===== src/rtl/sp_counter.sv =====
// Bounded, loadable stack pointer: push decrements and pop increments by STEP within [LIMIT, TOP].
// Define SP_WRAP_EN for circular-stack mode: an out-of-bounds push/pop wraps sp instead of holding it.
module sp_counter #(
  parameter int unsigned      WIDTH = 14,
  parameter logic [WIDTH-1:0] TOP   = '1,
  parameter logic [WIDTH-1:0] LIMIT = '0,
  parameter logic [WIDTH-1:0] STEP  = WIDTH'(1)
) (
  input  logic             clk,
  input  logic             reset,
  input  logic             push,
  input  logic             pop,
  input  logic             load,
  input  logic [WIDTH-1:0] load_val,
  input  logic             clr_err,
  output logic [WIDTH-1:0] sp,
  output logic [WIDTH-1:0] sp_dec,
  output logic             empty,
  output logic             full,
  output logic             overflow,
  output logic             underflow
);

  // One extra bit so LIMIT+STEP and sp+STEP cannot alias through a carry.
  logic [WIDTH:0] lim_bound;
  logic [WIDTH:0] pop_sum;
  logic           pop_ok;

  assign lim_bound = {1'b0, LIMIT} + {1'b0, STEP};
  assign pop_sum   = {1'b0, sp} + {1'b0, STEP};
  assign pop_ok    = pop_sum <= {1'b0, TOP};

  assign full   = {1'b0, sp} < lim_bound;
  assign empty  = sp == TOP;
  assign sp_dec = sp - STEP;

  always_ff @(posedge clk) begin
    if (reset) begin
      sp        <= TOP;
      overflow  <= 1'b0;
      underflow <= 1'b0;
    end else begin
      // Cleared first so that a same-cycle error below re-sets its flag.
      if (clr_err) begin
        overflow  <= 1'b0;
        underflow <= 1'b0;
      end
      if (load) begin
        sp <= load_val;
      end else if (push && !pop) begin
        if (!full) begin
          sp <= sp - STEP;
        end else begin
          overflow <= 1'b1;
`ifdef SP_WRAP_EN
          sp <= TOP;
`else
          sp <= sp;
`endif
        end
      end else if (pop && !push) begin
        if (pop_ok) begin
          sp <= pop_sum[WIDTH-1:0];
        end else begin
          underflow <= 1'b1;
`ifdef SP_WRAP_EN
          sp <= LIMIT;
`else
          sp <= sp;
`endif
        end
      end
    end
  end

endmodule


===== config.mk =====
export PLATFORM = ihp-sg13g2
export DESIGN_NAME = sp_counter
export DESIGN_NICKNAME = d
export VERILOG_FILES = /design/src/rtl/sp_counter.sv
export SDC_FILE = /design/constraint.sdc
export NUM_CORES = 1
export LEC_CHECK = 0
export CELL_PAD_IN_SITES_DETAIL_PLACEMENT = 1
export CELL_PAD_IN_SITES_GLOBAL_PLACEMENT = 2
export CORE_ASPECT_RATIO = 0.7
export CORE_MARGIN = 20
export CORE_UTILIZATION = 39
export CTS_CLUSTER_DIAMETER = 60
export CTS_CLUSTER_SIZE = 6
export DETAILED_ROUTE_END_ITERATION = 8
export DONT_BUFFER_PORTS = 1
export GPL_TIMING_DRIVEN = 1
export PLACE_DENSITY = 0.79
export SLEW_MARGIN = 15
export SYNTH_ARGS = -nofsm -noshare
export SYNTH_HDL_FRONTEND = slang
export SYNTH_SLANG_ARGS = --single-unit

===== constraint.sdc =====
create_clock -name clk -period 1.3 [get_ports clk]
set_input_delay 0.13 -clock clk [delete_from_list [all_inputs] [get_ports clk]]
set_output_delay 0.13 -clock clk [all_outputs]
set_load 0.1 [all_outputs]

==> results.yml <==
run_status:
  status: "finished, violations left"
  failed_checks: "negative setup slack"
cells_and_area:
  areaGrowthSynthToFinish_pct: 42.2
  layout-drive-gt1-share_pct: 31.3
  final_core_util_pct: 59.1
  antennaDiodeCount: 0
  layout.nets: 312
  fillers: 499
  layout_commonest_cell: "buf_1"
  final_cell_mix: "buf_1, buf_8, tiehi, buf_2"
  fin_cells: 291
yosys:
  ys.flop_type: "dfrbpq_1"
  yosysWarnings: 1
  postSynthAreaPerCell_um2: 13.9
  yosysTopAreaCell: "dfrbpq_1"
  syn-cell-area_um2: 2900
  synthTopCellsByArea: "dfrbpq_1, a221oi_1, nor3_1"
  synth_top_cell_area_share_pct: 27.0
  synth_cell_types: 30
  yosysSeqAreaShare_pct: 27.0
  ys_seq_elements: 16
  postSynthCellCount: 209
sta:
  worst_slack_ns: -0.0883
  slew_headroom_pct: 82.0
  fmax_ghz: 0.720
  setup_violations: 24
  drv_fanout: 0
  setup_tns_ns: -1.02
  fin_crit_ns: 1.39
  rsz0062_at_grt: "true"
  worst_pin_slew_ns: 0.451
  maxSlewViolCount: 0
  clock_skew_ns: 0.00289
  period_share_pct: 107
  finalHoldViolCount: 0
floorplan:
  rows: 18
  die-area_um2: 16100
  nWellTaps: 0
  die_w_um: 143
  core_region_area_um2: 6990
  initial_core_util_pct: 41.5
  io_pins: 52
  die_h_um: 112
min_path:
  min_path_type: "in -> reg"
  min_delay_path_depth: 1
detailed_routing:
  drtAntennaViolNets: 0
  wirelength_um: 9410
  wire_per_inst_um: 32.3
  firstDrtPassIters: 4
  vias: 1974
  drt-vias-per-instance: 6.78
  remaining_drc_errors: 0
  drt_iter0_markers: 259
setup_path:
  arrival_ns: 1.26
  r2r_cells: 7
  worst-path-max-fanout: 5
  endpoint_kind: "output port"
  start_kind: "flip-flop"
  path_class: "reg -> out"
  required_ns: 1.17
cts:
  cts_buffers: 5
  cts-root-buf: "buf_4"
  clk_latency_ns: 0.19
  clkTransAtPathRegs_ns: 0.04
  cts_max_path_buffers: 2
  postCtsHoldBufs: 0
  cts.sinks: 16
  cts_tree: "built"
  ctsHtreeMaxLevel: 2
global_routing:
  grt_pass1_vias: 1905
  overflow: 0
  grt_pass1_wl_um: 13000
  antenna_found_initial: 0
  grt_max_degree: 45
  grt_usage_pct: 7.23
power:
  peakVddDrop_mv: 5.78
  leakage_nw: 173
  p_per_area_nw_per_um2: 410
placed_design:
  dp_hpwl_um: 6420
  post-place-cells: 259
  portBuffers: 0
  place_congestion: 0.507
  dp_slack_ns: -0.0308
job:
  maxCapViolCount: 0
[per-layer routing]
layer	up-vias	routed length, um	GRT usage (%)
Metal1	928	-	-
Metal2	960	4940	19.0
Metal3	86	3840	10.9
Metal4	0	628	0
Metal5	-	0	0
[synthesized netlist by cell type (7+ instances only)]
| master | instances |
|---|---|
| buf_1 | 11 |
| a221oi_1 | 14 |
| nor4_1 | 12 |
| nor2_1 | 8 |
| a21oi_1 | 10 |
| nor2b_1 | 14 |
| nand2b_1 | 15 |
| xnor2_1 | 7 |
| or2_1 | 10 |
| nor3_1 | 19 |
| dfrbpq_1 | 16 |
| nand4_1 | 7 |
| inv_1 | 8 |
[final timing paths]
path	start	endpoint	slack, ns
worst max-delay path	sp[6]	sp_dec[10]	-0.09
worst min-delay path	reset	underflow	0.001
worst max register to register	sp[6]	sp[10]	-0.06
worst min register to register	underflow	underflow	0.34
[kinds of logic after synthesis]
| logic type | synth area share (%) |
|---|---|
| muxes | 0.625 |
| xor gates and xnor gates | 6.00 |
| DFF | 27.0 |
| AOI/OAI and AO/OA | 16.0 |
| buffers and inverters | 11.1 |
| other | 0.250 |
| and+or+nand+nor | 39.1 |
[critical path: stages (launching register included)]
cell and delay, ns:
dfrbpq_2 0.22, or4_1 0.27, buf_1 0.11, nor4_2 0.13, xnor2_1 0.18, buf_8 0.15
[metrics by stage]
| step | area (um^2) | hold WS [ns] | total power [mW] |
|---|---|---|---|
| floorplan | 3200 | 0.272 | 1.22 |
| global placement | 3590 | 0.209 | 1.34 |
| detailed placement | 3590 | 0.219 | 1.36 |
| CTS | 3880 | 0.0196 | 1.66 |
| global route | 4130 | 0.00272 | 1.76 |
| finish | 4130 | 0.00124 | 1.70 |
[power breakdown]
part	total, mW	switching, mW	internal (mW)
registers	0.719	0.0387	0.681
logic	0.695	0.466	0.229
clock network	0.281	0.131	0.150
total	1.70	0.636	1.06
[cell type report]
class                   count  area [um^2]  share of cell area [%]
inverters                   8         54.4                    1.32
tie cells                  16          116                    2.81
flip-flops and latches     16          809                    19.6
clock buffers               6         79.8                    1.93
repair buffers             83         1120                    27.2
multi-input cells         162         1950                    47.2
[state kept, by name (all words and copies together) (netlist names)]
| register | count |
|---|---|
| overflow | 1 |
| sp | 14 |
| underflow | 1 |
[repair_timing]
item                       in CTS  in global routing
pin swaps                       9                 22
hold endpoints to repair        0                  0
gates resized for setup        16                 22
setup buffers                  14                 15
setup endpoints to repair      12                 28
No activity file was read; power rests on OpenSTA's default activity.
